$ cat config.mk
export PLATFORM = asap7
export DESIGN_NAME = i2c_slave_resp_flat
export DESIGN_NICKNAME = d
export VERILOG_FILES = /design/src/rtl/i2c_slave_resp_if.sv /design/src/rtl/i2c_slave_resp.sv /design/src/flat_wrapper.sv
export SDC_FILE = /design/constraint.sdc
export NUM_CORES = 1
export LEC_CHECK = 0
export BUFFER_PORTS_ARGS = -buffer_cell BUFx2_ASAP7_75t_R
export CORE_MARGIN = 0.75
export CORE_UTILIZATION = 60
export CORNER = TC
export CTS_BUF_LIST = BUFx4_ASAP7_75t_R
export CTS_CLUSTER_DIAMETER = 15
export DETAILED_ROUTE_END_ITERATION = 12
export GPL_ROUTABILITY_DRIVEN = 1
export GPL_TIMING_DRIVEN = 1
export HOLD_SLACK_MARGIN = 6.0
export PLACE_DENSITY = 0.82
export REMOVE_ABC_BUFFERS = 1
export SLEW_MARGIN = 20
export SYNTH_ARGS = -nofsm -noshare
export SYNTH_HDL_FRONTEND = slang
export SYNTH_SLANG_ARGS = --single-unit
$ cat constraint.sdc
# times in ps, capacitances in fF
create_clock -name clk -period 865 [get_ports clk]
set_input_delay 43.25 -clock clk [delete_from_list [all_inputs] [get_ports clk]]
set_output_delay 43.25 -clock clk [all_outputs]
set_load 5 [all_outputs]
$ cat src/rtl/i2c_slave_resp_if.sv
// ---------------------------------------------------------------------------
// i2c_slave_resp_if
// Bus/handshake bundle for the I2C target.
//   scl_in   : raw SCL from pad (asynchronous to clk)
//   sda_in   : raw SDA from pad (asynchronous to clk)
//   sda_oe   : 1 = pull SDA low (open-drain), 0 = release
//   rx_data  : last byte written by the bus master
//   rx_valid : one-clk pulse when rx_data updates
//   tx_data  : byte to return on the next read
//   tx_req   : one-clk pulse requesting the next read byte
//   busy     : 1 from address match until STOP / repeated START / NACK end
//   rw       : R/W bit of the last matched address byte (1 = read)
// Modport 'slave' is the target side, 'master' is the environment side.
// ---------------------------------------------------------------------------
interface i2c_slave_resp_if;
    logic       scl_in;
    logic       sda_in;
    logic       sda_oe;
    logic [7:0] rx_data;
    logic       rx_valid;
    logic [7:0] tx_data;
    logic       tx_req;
    logic       busy;
    logic       rw;

    modport slave (
        input  scl_in, sda_in, tx_data,
        output sda_oe, rx_data, rx_valid, tx_req, busy, rw
    );

    modport master (
        output scl_in, sda_in, tx_data,
        input  sda_oe, rx_data, rx_valid, tx_req, busy, rw
    );
endinterface

$ cat src/rtl/i2c_slave_resp.sv
// ---------------------------------------------------------------------------
// i2c_slave_resp
// I2C target: oversamples SCL/SDA on clk, detects START/STOP, matches a 7-bit
// address and ACKs it, then either receives write bytes (always ACKed) or
// returns read bytes fetched through a tx_req/tx_data handshake.
// Ports:
//   clk   : system clock, all logic on the rising edge
//   reset : synchronous, active-low
//   bus   : i2c_slave_resp_if.slave (see interface header for signal list)
// All outputs are registered. No clock stretching, no arbitration.
// ---------------------------------------------------------------------------
module i2c_slave_resp #(
    parameter logic [6:0] SLAVE_ADDR = 7'h50
) (
    input  logic            clk,
    input  logic            reset,
    i2c_slave_resp_if.slave bus
);

    typedef enum logic [2:0] {
        ST_IDLE     = 3'd0,
        ST_ADDR     = 3'd1,
        ST_ADDR_ACK = 3'd2,
        ST_WR_DATA  = 3'd3,
        ST_WR_ACK   = 3'd4,
        ST_RD_DATA  = 3'd5,
        ST_RD_ACK   = 3'd6,
        ST_WAIT     = 3'd7
    } state_t;

    // Synchronizer and edge-detect flops
    logic r_scl_s1, r_scl_s2, r_scl_d;
    logic r_sda_s1, r_sda_s2, r_sda_d;

    // FSM state and registered outputs
    state_t     r_state;
    logic [7:0] r_shift;
    logic [2:0] r_cnt;
    // Phase flag: in ACK states it marks "ACK already driven" (ADDR_ACK /
    // WR_ACK) or "master ACKed, waiting for the fall" (RD_ACK).
    logic       r_done;
    logic       r_sda_oe;
    logic [7:0] r_rx_data;
    logic       r_rx_valid;
    logic       r_tx_req;
    logic       r_busy;
    logic       r_rw;

    // Next-state values
    state_t     w_state_nxt;
    logic [7:0] w_shift_nxt;
    logic [2:0] w_cnt_nxt;
    logic       w_done_nxt;
    logic       w_sda_oe_nxt;
    logic [7:0] w_rx_data_nxt;
    logic       w_rx_valid_nxt;
    logic       w_tx_req_nxt;
    logic       w_busy_nxt;
    logic       w_rw_nxt;

    logic       w_scl_rise, w_scl_fall, w_sda_rise, w_sda_fall;
    logic       w_start, w_stop;
    logic [7:0] w_shift_in;

    assign w_scl_rise = r_scl_s2 & ~r_scl_d;
    assign w_scl_fall = ~r_scl_s2 & r_scl_d;
    assign w_sda_rise = r_sda_s2 & ~r_sda_d;
    assign w_sda_fall = ~r_sda_s2 & r_sda_d;
    // SDA edges while SCL is high are bus conditions, never data
    assign w_start    = w_sda_fall & r_scl_s2;
    assign w_stop     = w_sda_rise & r_scl_s2;
    assign w_shift_in = {r_shift[6:0], r_sda_s2};

    // Two-flop synchronizers plus one delayed copy for edge detection
    always_ff @(posedge clk) begin
        if (!reset) begin
            r_scl_s1 <= 1'b1;
            r_scl_s2 <= 1'b1;
            r_scl_d  <= 1'b1;
            r_sda_s1 <= 1'b1;
            r_sda_s2 <= 1'b1;
            r_sda_d  <= 1'b1;
        end else begin
            r_scl_s1 <= bus.scl_in;
            r_scl_s2 <= r_scl_s1;
            r_scl_d  <= r_scl_s2;
            r_sda_s1 <= bus.sda_in;
            r_sda_s2 <= r_sda_s1;
            r_sda_d  <= r_sda_s2;
        end
    end

    // FSM state register and registered outputs
    always_ff @(posedge clk) begin
        if (!reset) begin
            r_state    <= ST_IDLE;
            r_shift    <= 8'h00;
            r_cnt      <= 3'd0;
            r_done     <= 1'b0;
            r_sda_oe   <= 1'b0;
            r_rx_data  <= 8'h00;
            r_rx_valid <= 1'b0;
            r_tx_req   <= 1'b0;
            r_busy     <= 1'b0;
            r_rw       <= 1'b0;
        end else begin
            r_state    <= w_state_nxt;
            r_shift    <= w_shift_nxt;
            r_cnt      <= w_cnt_nxt;
            r_done     <= w_done_nxt;
            r_sda_oe   <= w_sda_oe_nxt;
            r_rx_data  <= w_rx_data_nxt;
            r_rx_valid <= w_rx_valid_nxt;
            r_tx_req   <= w_tx_req_nxt;
            r_busy     <= w_busy_nxt;
            r_rw       <= w_rw_nxt;
        end
    end

    // Next-state and output logic; START/STOP outrank any SCL edge
    always_comb begin
        w_state_nxt    = r_state;
        w_shift_nxt    = r_shift;
        w_cnt_nxt      = r_cnt;
        w_done_nxt     = r_done;
        w_sda_oe_nxt   = r_sda_oe;
        w_rx_data_nxt  = r_rx_data;
        w_rx_valid_nxt = 1'b0;
        w_tx_req_nxt   = 1'b0;
        w_busy_nxt     = r_busy;
        w_rw_nxt       = r_rw;

        if (w_start) begin
            w_state_nxt  = ST_ADDR;
            w_cnt_nxt    = 3'd0;
            w_done_nxt   = 1'b0;
            w_sda_oe_nxt = 1'b0;
            w_busy_nxt   = 1'b0;
        end else if (w_stop) begin
            w_state_nxt  = ST_IDLE;
            w_cnt_nxt    = 3'd0;
            w_done_nxt   = 1'b0;
            w_sda_oe_nxt = 1'b0;
            w_busy_nxt   = 1'b0;
        end else begin
            case (r_state)
                ST_IDLE: begin
                    w_sda_oe_nxt = 1'b0;
                end

                ST_ADDR: begin
                    if (w_scl_rise) begin
                        w_shift_nxt = w_shift_in;
                        if (r_cnt == 3'd7) begin
                            w_cnt_nxt  = 3'd0;
                            w_done_nxt = 1'b0;
                            if (w_shift_in[7:1] == SLAVE_ADDR) begin
                                w_rw_nxt     = w_shift_in[0];
                                w_busy_nxt   = 1'b1;
                                // Ask for the first read byte early: it is
                                // only loaded at the end of the ACK slot
                                w_tx_req_nxt = w_shift_in[0];
                                w_state_nxt  = ST_ADDR_ACK;
                            end else begin
                                w_state_nxt = ST_IDLE;
                            end
                        end else begin
                            w_cnt_nxt = r_cnt + 3'd1;
                        end
                    end else begin
                        w_shift_nxt = r_shift;
                    end
                end

                ST_ADDR_ACK, ST_WR_ACK: begin
                    if (w_scl_fall) begin
                        if (!r_done) begin
                            w_sda_oe_nxt = 1'b1;
                            w_done_nxt   = 1'b1;
                        end else begin
                            w_cnt_nxt  = 3'd0;
                            w_done_nxt = 1'b0;
                            if ((r_state == ST_ADDR_ACK) && r_rw) begin
                                w_shift_nxt  = bus.tx_data;
                                w_sda_oe_nxt = ~bus.tx_data[7];
                                w_state_nxt  = ST_RD_DATA;
                            end else begin
                                w_sda_oe_nxt = 1'b0;
                                w_state_nxt  = ST_WR_DATA;
                            end
                        end
                    end else begin
                        w_done_nxt = r_done;
                    end
                end

                ST_WR_DATA: begin
                    if (w_scl_rise) begin
                        w_shift_nxt = w_shift_in;
                        if (r_cnt == 3'd7) begin
                            w_rx_data_nxt  = w_shift_in;
                            w_rx_valid_nxt = 1'b1;
                            w_cnt_nxt      = 3'd0;
                            w_done_nxt     = 1'b0;
                            w_state_nxt    = ST_WR_ACK;
                        end else begin
                            w_cnt_nxt = r_cnt + 3'd1;
                        end
                    end else begin
                        w_shift_nxt = r_shift;
                    end
                end

                ST_RD_DATA: begin
                    // Bit 7 is already on the bus at entry; each fall
                    // presents the next bit, the 8th fall frees SDA.
                    if (w_scl_fall) begin
                        if (r_cnt == 3'd7) begin
                            w_sda_oe_nxt = 1'b0;
                            w_cnt_nxt    = 3'd0;
                            w_done_nxt   = 1'b0;
                            w_state_nxt  = ST_RD_ACK;
                        end else begin
                            w_shift_nxt  = {r_shift[6:0], 1'b0};
                            w_sda_oe_nxt = ~r_shift[6];
                            w_cnt_nxt    = r_cnt + 3'd1;
                        end
                    end else begin
                        w_shift_nxt = r_shift;
                    end
                end

                ST_RD_ACK: begin
                    if (w_scl_rise && !r_done) begin
                        if (!r_sda_s2) begin
                            w_tx_req_nxt = 1'b1;
                            w_done_nxt   = 1'b1;
                        end else begin
                            w_busy_nxt  = 1'b0;
                            w_cnt_nxt   = 3'd0;
                            w_done_nxt  = 1'b0;
                            w_state_nxt = ST_WAIT;
                        end
                    end else if (w_scl_fall && r_done) begin
                        w_shift_nxt  = bus.tx_data;
                        w_sda_oe_nxt = ~bus.tx_data[7];
                        w_cnt_nxt    = 3'd0;
                        w_done_nxt   = 1'b0;
                        w_state_nxt  = ST_RD_DATA;
                    end else begin
                        w_done_nxt = r_done;
                    end
                end

                ST_WAIT: begin
                    w_sda_oe_nxt = 1'b0;
                end

                default: begin
                    w_state_nxt  = ST_IDLE;
                    w_sda_oe_nxt = 1'b0;
                    w_busy_nxt   = 1'b0;
                end
            endcase
        end
    end

    assign bus.sda_oe   = r_sda_oe;
    assign bus.rx_data  = r_rx_data;
    assign bus.rx_valid = r_rx_valid;
    assign bus.tx_req   = r_tx_req;
    assign bus.busy     = r_busy;
    assign bus.rw       = r_rw;

endmodule

$ cat src/flat_wrapper.sv
// flat-port wrapper written by rule: the top's interface ports become plain ports
module i2c_slave_resp_flat 
#(
    parameter logic [6:0] SLAVE_ADDR = 7'h50
)
  (clk, reset, bus_scl_in, bus_sda_in, bus_tx_data, bus_sda_oe, bus_rx_data, bus_rx_valid, bus_tx_req, bus_busy, bus_rw);
  i2c_slave_resp_if bus_i ();
  input  logic clk;
  input  logic reset;
  input wire logic [$bits(bus_i.scl_in)-1:0] bus_scl_in;
  input wire logic [$bits(bus_i.sda_in)-1:0] bus_sda_in;
  input wire logic [$bits(bus_i.tx_data)-1:0] bus_tx_data;
  output wire logic [$bits(bus_i.sda_oe)-1:0] bus_sda_oe;
  output wire logic [$bits(bus_i.rx_data)-1:0] bus_rx_data;
  output wire logic [$bits(bus_i.rx_valid)-1:0] bus_rx_valid;
  output wire logic [$bits(bus_i.tx_req)-1:0] bus_tx_req;
  output wire logic [$bits(bus_i.busy)-1:0] bus_busy;
  output wire logic [$bits(bus_i.rw)-1:0] bus_rw;
  assign bus_i.scl_in = bus_scl_in;
  assign bus_i.sda_in = bus_sda_in;
  assign bus_i.tx_data = bus_tx_data;
  assign bus_sda_oe = bus_i.sda_oe;
  assign bus_rx_data = bus_i.rx_data;
  assign bus_rx_valid = bus_i.rx_valid;
  assign bus_tx_req = bus_i.tx_req;
  assign bus_busy = bus_i.busy;
  assign bus_rw = bus_i.rw;
  i2c_slave_resp #(.SLAVE_ADDR(SLAVE_ADDR)) u_core (.clk(clk), .reset(reset), .bus(bus_i));
endmodule
==> results of run 1 <==
[cell families after synthesis]
group | count (synthesis) | share of synthesized area
buf+inv | 49 | 0.106
compound gates | 62 | 0.269
xor+xnor | 2 | 0.0115
simple gates | 82 | 0.270
flops | 33 | 0.344
[registers in the layout (all words and copies together), names as in the netlist, 3 cells and up]
| register | count |
|---|---|
| u_core.r_cnt | 3 |
| u_core.r_shift | 7 |
| u_core.bus.rx_data | 8 |
| u_core.r_state | 3 |
[final cells by class]
type                    count  area, um2
fillers                   252       15.5
multi-input cells         146       15.4
flip-flops and latches     33       9.62
repair buffers             24       1.75
inverters                  35       1.57
well taps                  50       1.46
clock buffers               5      0.510
clock inverters             2      0.131
[layout by cell type, fill, tap and decap left out, types with 5 or more instances in the layout]
master    count
INVx1        33
DFFHQNx1     33
NAND2x1      26
OA211x2      24
BUFx2        24
AND3x1       14
AO21x1       11
AND2x2       10
OR2x2         7
AND4x1        7
OA21x2        5
OR3x1         5
AOI21x1       5
BUFx4         5
[worst paths after layout]
kind / slack, ps / cells past startpoint / startpoint / endpoint
setup / recovery: 460 / 6 / u_core.r_state[0] / u_core.r_state[2]
hold reg to reg: 46 / 1 / u_core.r_scl_s1 / u_core.r_scl_s2
setup reg to reg: 460 / 6 / u_core.r_state[0] / u_core.r_state[2]
hold / removal: 9 / 2 / bus_scl_in / u_core.r_scl_s1
[metrics by stage]
step	std cells	setup WS (ps)	hold slack (ps)	cell area, um2
after floorplan	214	508	38.0	26.6
after global placement	288	476	46.2	29.8
after detailed placement	288	466	46.5	29.8
after CTS	295	467	8.44	30.5
after global routing	295	447	7.47	30.5
final	295	460	9.05	30.5
[power groups by stage]
stage                     logic [uW]  clock network (uW)  registers [uW]
after detailed placement        6.29                   0            48.4
after global routing            6.70                28.2            46.6
after CTS                       6.31                26.9            46.6
final                           6.34                26.4            46.6
after floorplan                 4.47                   0            48.3
after global placement          6.26                   0            48.4
[routing by layer]
| layer | global-route usage | vias to the layer above | routed length (um) |
|---|---|---|---|
| M7 | 0 | - | 0 |
| M6 | 0 | 0 | 0 |
| M5 | 0.0261 | 0 | 12 |
| M1 | - | 836 | - |
| M3 | 0.191 | 154 | 246 |
| M2 | 0.220 | 1064 | 197 |
| M4 | 0.0309 | 23 | 49 |
[worst max-delay path, delay by kind of cell, from the launching register on]
family	cells	cell delay [ps]
compound gates	3	103
buf+inv	1	82
flops	1	108
simple gates	2	96
==> flow_metrics.env, run 1 <==
export IMPL_netlist_area_um2=28.0
export IMPL_htree_num_levels=2
export IMPL_rows=25
export IMPL_first_pass_iters=4
export IMPL_synth_ff_type="DFFHQNx1"
export IMPL_drv_cap=0
export IMPL_slowest_delay_ps=108
export IMPL_synthCells=228
export IMPL_fin_crit_ps=405
export IMPL_leakage_uw=0.0288
export IMPL_syn_to_final_growth_pct=8.80
export IMPL_critPathRequiredTime_ps=908
export IMPL_drive_gt1_frac=0.355
export IMPL_fin_tns_setup_ps=0
export IMPL_path_class="register to register"
export IMPL_hold_viol_final=0
export IMPL_arrival_ps=448
export IMPL_die_area_um2=69.4
export IMPL_place_congestion=0.514
export IMPL_start_kind="register"
export IMPL_drc=0
export IMPL_min_path_type="input port to register"
export IMPL_cts_max_path_buffers=2
export IMPL_syn_mean_instance_area_um2=0.123
export IMPL_rsz0062_at_grt="false"
export IMPL_start_util=0.610
export IMPL_power_total_uw=79.4
export IMPL_cts_sinks=33
export IMPL_ys_seq_elements=33
export IMPL_drt_wl_total_um=506
export IMPL_crit_path_max_fanout=16
export IMPL_status="finished clean"
export IMPL_min_period_over_period=0.468
export IMPL_synth_top_area_cell="DFFHQNx1"
export IMPL_vias=2077
export IMPL_cts_resized=0
export IMPL_grt_total_usage=0.0965
export IMPL_fmax_mhz=2470
export IMPL_cts_tree="done"
export IMPL_p_clk_frac=0.333
export IMPL_synth_common_cells="33 x DFFHQNx1, 33 x INVx1, 26 x NAND2x1, 24 x OA211x2, 14 x AND3x1"
export IMPL_worstMarginPinSlew_ps=138
export IMPL_clk_pin_slew_ps=21
export IMPL_ys_types=35
export IMPL_globalRouteOverflowTotal=0
export IMPL_cpMaxStageDelayCell="DFFHQNx1"
export IMPL_wl_per_cell_um=1.72
export IMPL_ir_drop_uv=630
export IMPL_grt_pass1_vias=1983
export IMPL_ioPinCount=25
export IMPL_power_switching_uw=19.6
export IMPL_grt_max_degree=24
export IMPL_finish_utilization=0.663
export IMPL_ctsHoldBuffers=0
export IMPL_power_per_cell_area_nw_per_um2=2610
export IMPL_grt_pass1_wl_um=845
export IMPL_crit_chain="INVx1 > NAND2x1 > AO211x2 > AO21x1 > AND2x2 > OA31x2"
export IMPL_vias_per_cell=7.04
export IMPL_ant_nets=0
export IMPL_fin_skew_ps=2.85
export IMPL_io_buffers=24
export IMPL_die_h_um=8.33
export IMPL_diodes=0
export IMPL_p_int_uw=59.7
export IMPL_fin_nets=257
export IMPL_async_flop_share=0
export IMPL_setup_violations_final=0
export IMPL_synth_top_area_frac=0.344
export IMPL_cts_made_buffers=5
export IMPL_dp_hpwl_um=370
export IMPL_core_region_area_um2=45.9
export IMPL_die_w_um=8.33
export IMPL_drtIter0Drc=39
export IMPL_seq_area_frac_synth=0.344
export IMPL_worstSetupEndpointType="register"
export IMPL_synth_warnings=1
export IMPL_final_max_slew_viol_count=0
export IMPL_p_sw_frac=0.247
export IMPL_relSlewSlack=0.567
export IMPL_clockRootBuffer="BUFx4"
export IMPL_comb_power_share=0.080
export IMPL_cts_setup_buffers=0
export IMPL_synthTopCellsByArea="DFFHQNx1 34%, OA211x2 10%, NAND2x1 8.1%"
export IMPL_clk_latency_ps=55
export IMPL_pwr_share_seq=0.587
(Power assumes the default switching activity.)
==> run 2, diff against run 1 <==
ABC_AREA = 1   (was unset)
CORE_UTILIZATION = 55   (was 60)
PLACE_DENSITY = 0.79   (was 0.82)
clock period = 370 ps   (was 865 ps; I/O delays follow)
==> run 2 against run 1 <==
Highest routed layer unchanged. Largest power group is now combinational cells. Global-route usage down 1.6 points. Maximum frequency up 32%. Power rose to 4.4 times the previous value. Area after synthesis up 19%. Clock-buffer cell count unchanged.
==> flow_metrics.env, run 2 <==
export IMPL_fin_crit_ps=306
export IMPL_vias=2094
export IMPL_relSlewSlack=0.583
export IMPL_die_w_um=9.28
export IMPL_synth_warnings=1
export IMPL_fin_tns_setup_ps=0
export IMPL_drv_cap=0
export IMPL_ir_drop_uv=2400
export IMPL_hold_viol_final=0
export IMPL_clk_latency_ps=55
export IMPL_path_class="register to register"
export IMPL_min_period_over_period=0.826
export IMPL_wl_per_cell_um=1.49
export IMPL_drive_gt1_frac=0.331
export IMPL_cts_max_path_buffers=2
export IMPL_grt_total_usage=0.0810
export IMPL_reg2reg_from="u_core.r_state[2]"
export IMPL_min_path_type="input port to register"
export IMPL_cts_made_buffers=5
export IMPL_core_region_area_um2=58.4
export IMPL_drt_wl_total_um=520
export IMPL_netlist_area_um2=33.3
export IMPL_grt_pass1_vias=2061
export IMPL_htree_num_levels=2
export IMPL_synth_top_area_frac=0.289
export IMPL_synth_most_common_cell="INVx1"
export IMPL_cts_tree="done"
export IMPL_worstSetupEndpointType="register"
export IMPL_dp_hpwl_um=408
export IMPL_die_area_um2=86.0
export IMPL_startpoint="u_core.r_state[2]"
export IMPL_synthTopCellsByArea="DFFHQNx1 29%, NOR2x1 8.2%, NAND3x1 7.7%"
export IMPL_fin_nets=304
export IMPL_ys_seq_elements=33
export IMPL_io_buffers=24
export IMPL_vias_per_cell=6.00
export IMPL_placed_area_um2=35.1
export IMPL_status="finished clean"
export IMPL_diodes=0
export IMPL_fmax_mhz=3270
export IMPL_m2_length_um=209
export IMPL_clk_pin_slew_ps=22
export IMPL_seq_area_frac_synth=0.289
export IMPL_cts_sinks=33
export IMPL_critPathRequiredTime_ps=413
export IMPL_synth_ff_type="DFFHQNx1"
export IMPL_rows=28
export IMPL_globalRouteOverflowTotal=0
export IMPL_dr_wl_m4_um=46
export IMPL_final_max_slew_viol_count=0
export IMPL_rsz0062_at_grt="false"
export IMPL_reg2reg_to="u_core.r_state[1]"
export IMPL_start_util=0.570
export IMPL_final_cell_mix="38 x INVx1, 33 x DFFHQNx1, 31 x NOR2x1, 30 x BUFx2, 19 x AO21x1"
export IMPL_ioPinCount=25
export IMPL_die_h_um=9.28
export IMPL_m3WireLength_um=252
export IMPL_worstMarginPinSlew_ps=134
export IMPL_place_congestion=0.511
export IMPL_drc=0
export IMPL_setup_slack_ps=64.4
export IMPL_setup_violations_final=0
export IMPL_synthCells=264
export IMPL_largest_reg_flops=8
export IMPL_pre_cts_ws_ps=65.3
export IMPL_crit_path_max_fanout=9
export IMPL_design_area_um2=36.3
export IMPL_regToRegSetupSlack_ps=64
export IMPL_cp_endpoint="u_core.r_state[1]"
export IMPL_syn_mean_instance_area_um2=0.126
export IMPL_start_kind="register"
export IMPL_leakage_uw=0.0334
export IMPL_async_flop_share=0
export IMPL_ant_nets=0
export IMPL_drtIter0Drc=55
export IMPL_power_per_cell_area_nw_per_um2=9600
export IMPL_synth_common_cells="38 x INVx1, 33 x DFFHQNx1, 31 x NOR2x1, 19 x AO21x1"
export IMPL_synth_top_area_cell="DFFHQNx1"
export IMPL_grt_pass1_wl_um=896
export IMPL_clockRootBuffer="BUFx4"
export IMPL_ys_types=37
export IMPL_reg2reg_depth=7
export IMPL_grt_max_degree=20
export IMPL_arrival_ps=348
export IMPL_fin_skew_ps=3.45
export IMPL_first_pass_iters=3
export IMPL_syn_to_final_growth_pct=9.07
export IMPL_layout_commonest_cell="INVx1"
## run 2: cell types whose count changed after synthesis, moves of 10 or more
cell	previous run	this run
AOI21x1	5	15
NAND2x1	26	11
NAND3x1	1	16
NOR2x1	3	31
NOR2x2	0	11
OA211x2	24	1
OAI21x1	2	16
## run 2: what timing repair did
item	in CTS	in global routing
endpoints found under the setup margin	0	0
gates resized for setup	0	0
hold endpoints to repair	6	0
hold buffers	6	0
setup buffers	0	0
## run 2: how the worst min path moves through the flow
| stage | slack [ps] | cells past startpoint | from | endpoint |
|---|---|---|---|---|
| after global placement | 38 | 2 | reset | u_core.r_scl_s2 |
| final | 10 | 4 | reset | u_core.r_sda_d |
| after floorplan | 13 | 1 | reset | u_core.r_scl_d |
| after CTS | 10 | 4 | reset | u_core.r_sda_d |
| after global routing | 10 | 4 | reset | u_core.r_sda_s2 |
| after detailed placement | 39 | 2 | reset | u_core.r_sda_s2 |
## run 2: cell type report
| cell class | count | area (um2) |
|---|---|---|
| clock buffers | 5 | 0.510 |
| clock inverters | 3 | 0.204 |
| fillers | 313 | 22.1 |
| inverters | 48 | 2.52 |
| multi-input cells | 172 | 19.4 |
| flip-flops and latches | 33 | 9.62 |
| well taps | 56 | 1.63 |
| repair buffers | 32 | 2.36 |
## run 2: cell families (layout without fill, tap and decap cells)
group                     count (synthesis)  in the layout  synth area share
xor gates and xnor gates                  3              3            0.0153
DFF                                      33             33             0.289
AOI/OAI and AO/OA                        63             63             0.199
and+or+nand+nor                         106            106             0.369
buffers and inverters                    59             88             0.127
## run 2: through the flow
stage	std cells	total power (uW)	hold slack, ps	util
global route	349	361	10.0	0.621
global placement	335	286	38.0	0.602
CTS	349	350	9.67	0.621
detailed placement	335	287	38.7	0.602
finish	349	348	10.1	0.621
floorplan	253	271	13.2	-
## run 2: critical path: stages (launching register included)
cell and delay, ps:
DFFHQNx1 104, NOR3x2 53, NAND2x2 34, OAI21x1 22, NOR2x2 22, NAND2x2 19, AND2x2 27, NOR2x2 10
## run 2: where the power goes
group	internal [uW]	switching, uW	total (uW)
Combinational	51.1	96.4	147
Sequential	122	13.5	136
Clock	27.1	38.1	65.2
Total	200	148	348
## run 2: per-layer routing
layer / vias to the layer above / part of all wire / global-route usage
M7: - / 0 / 0
M6: 0 / 0 / 0
M5: 0 / 0.023 / 0.0223
M4: 20 / 0.088 / 0.0227
M3: 91 / 0.48 / 0.160
M2: 1095 / 0.40 / 0.187
M1: 888 / - / -
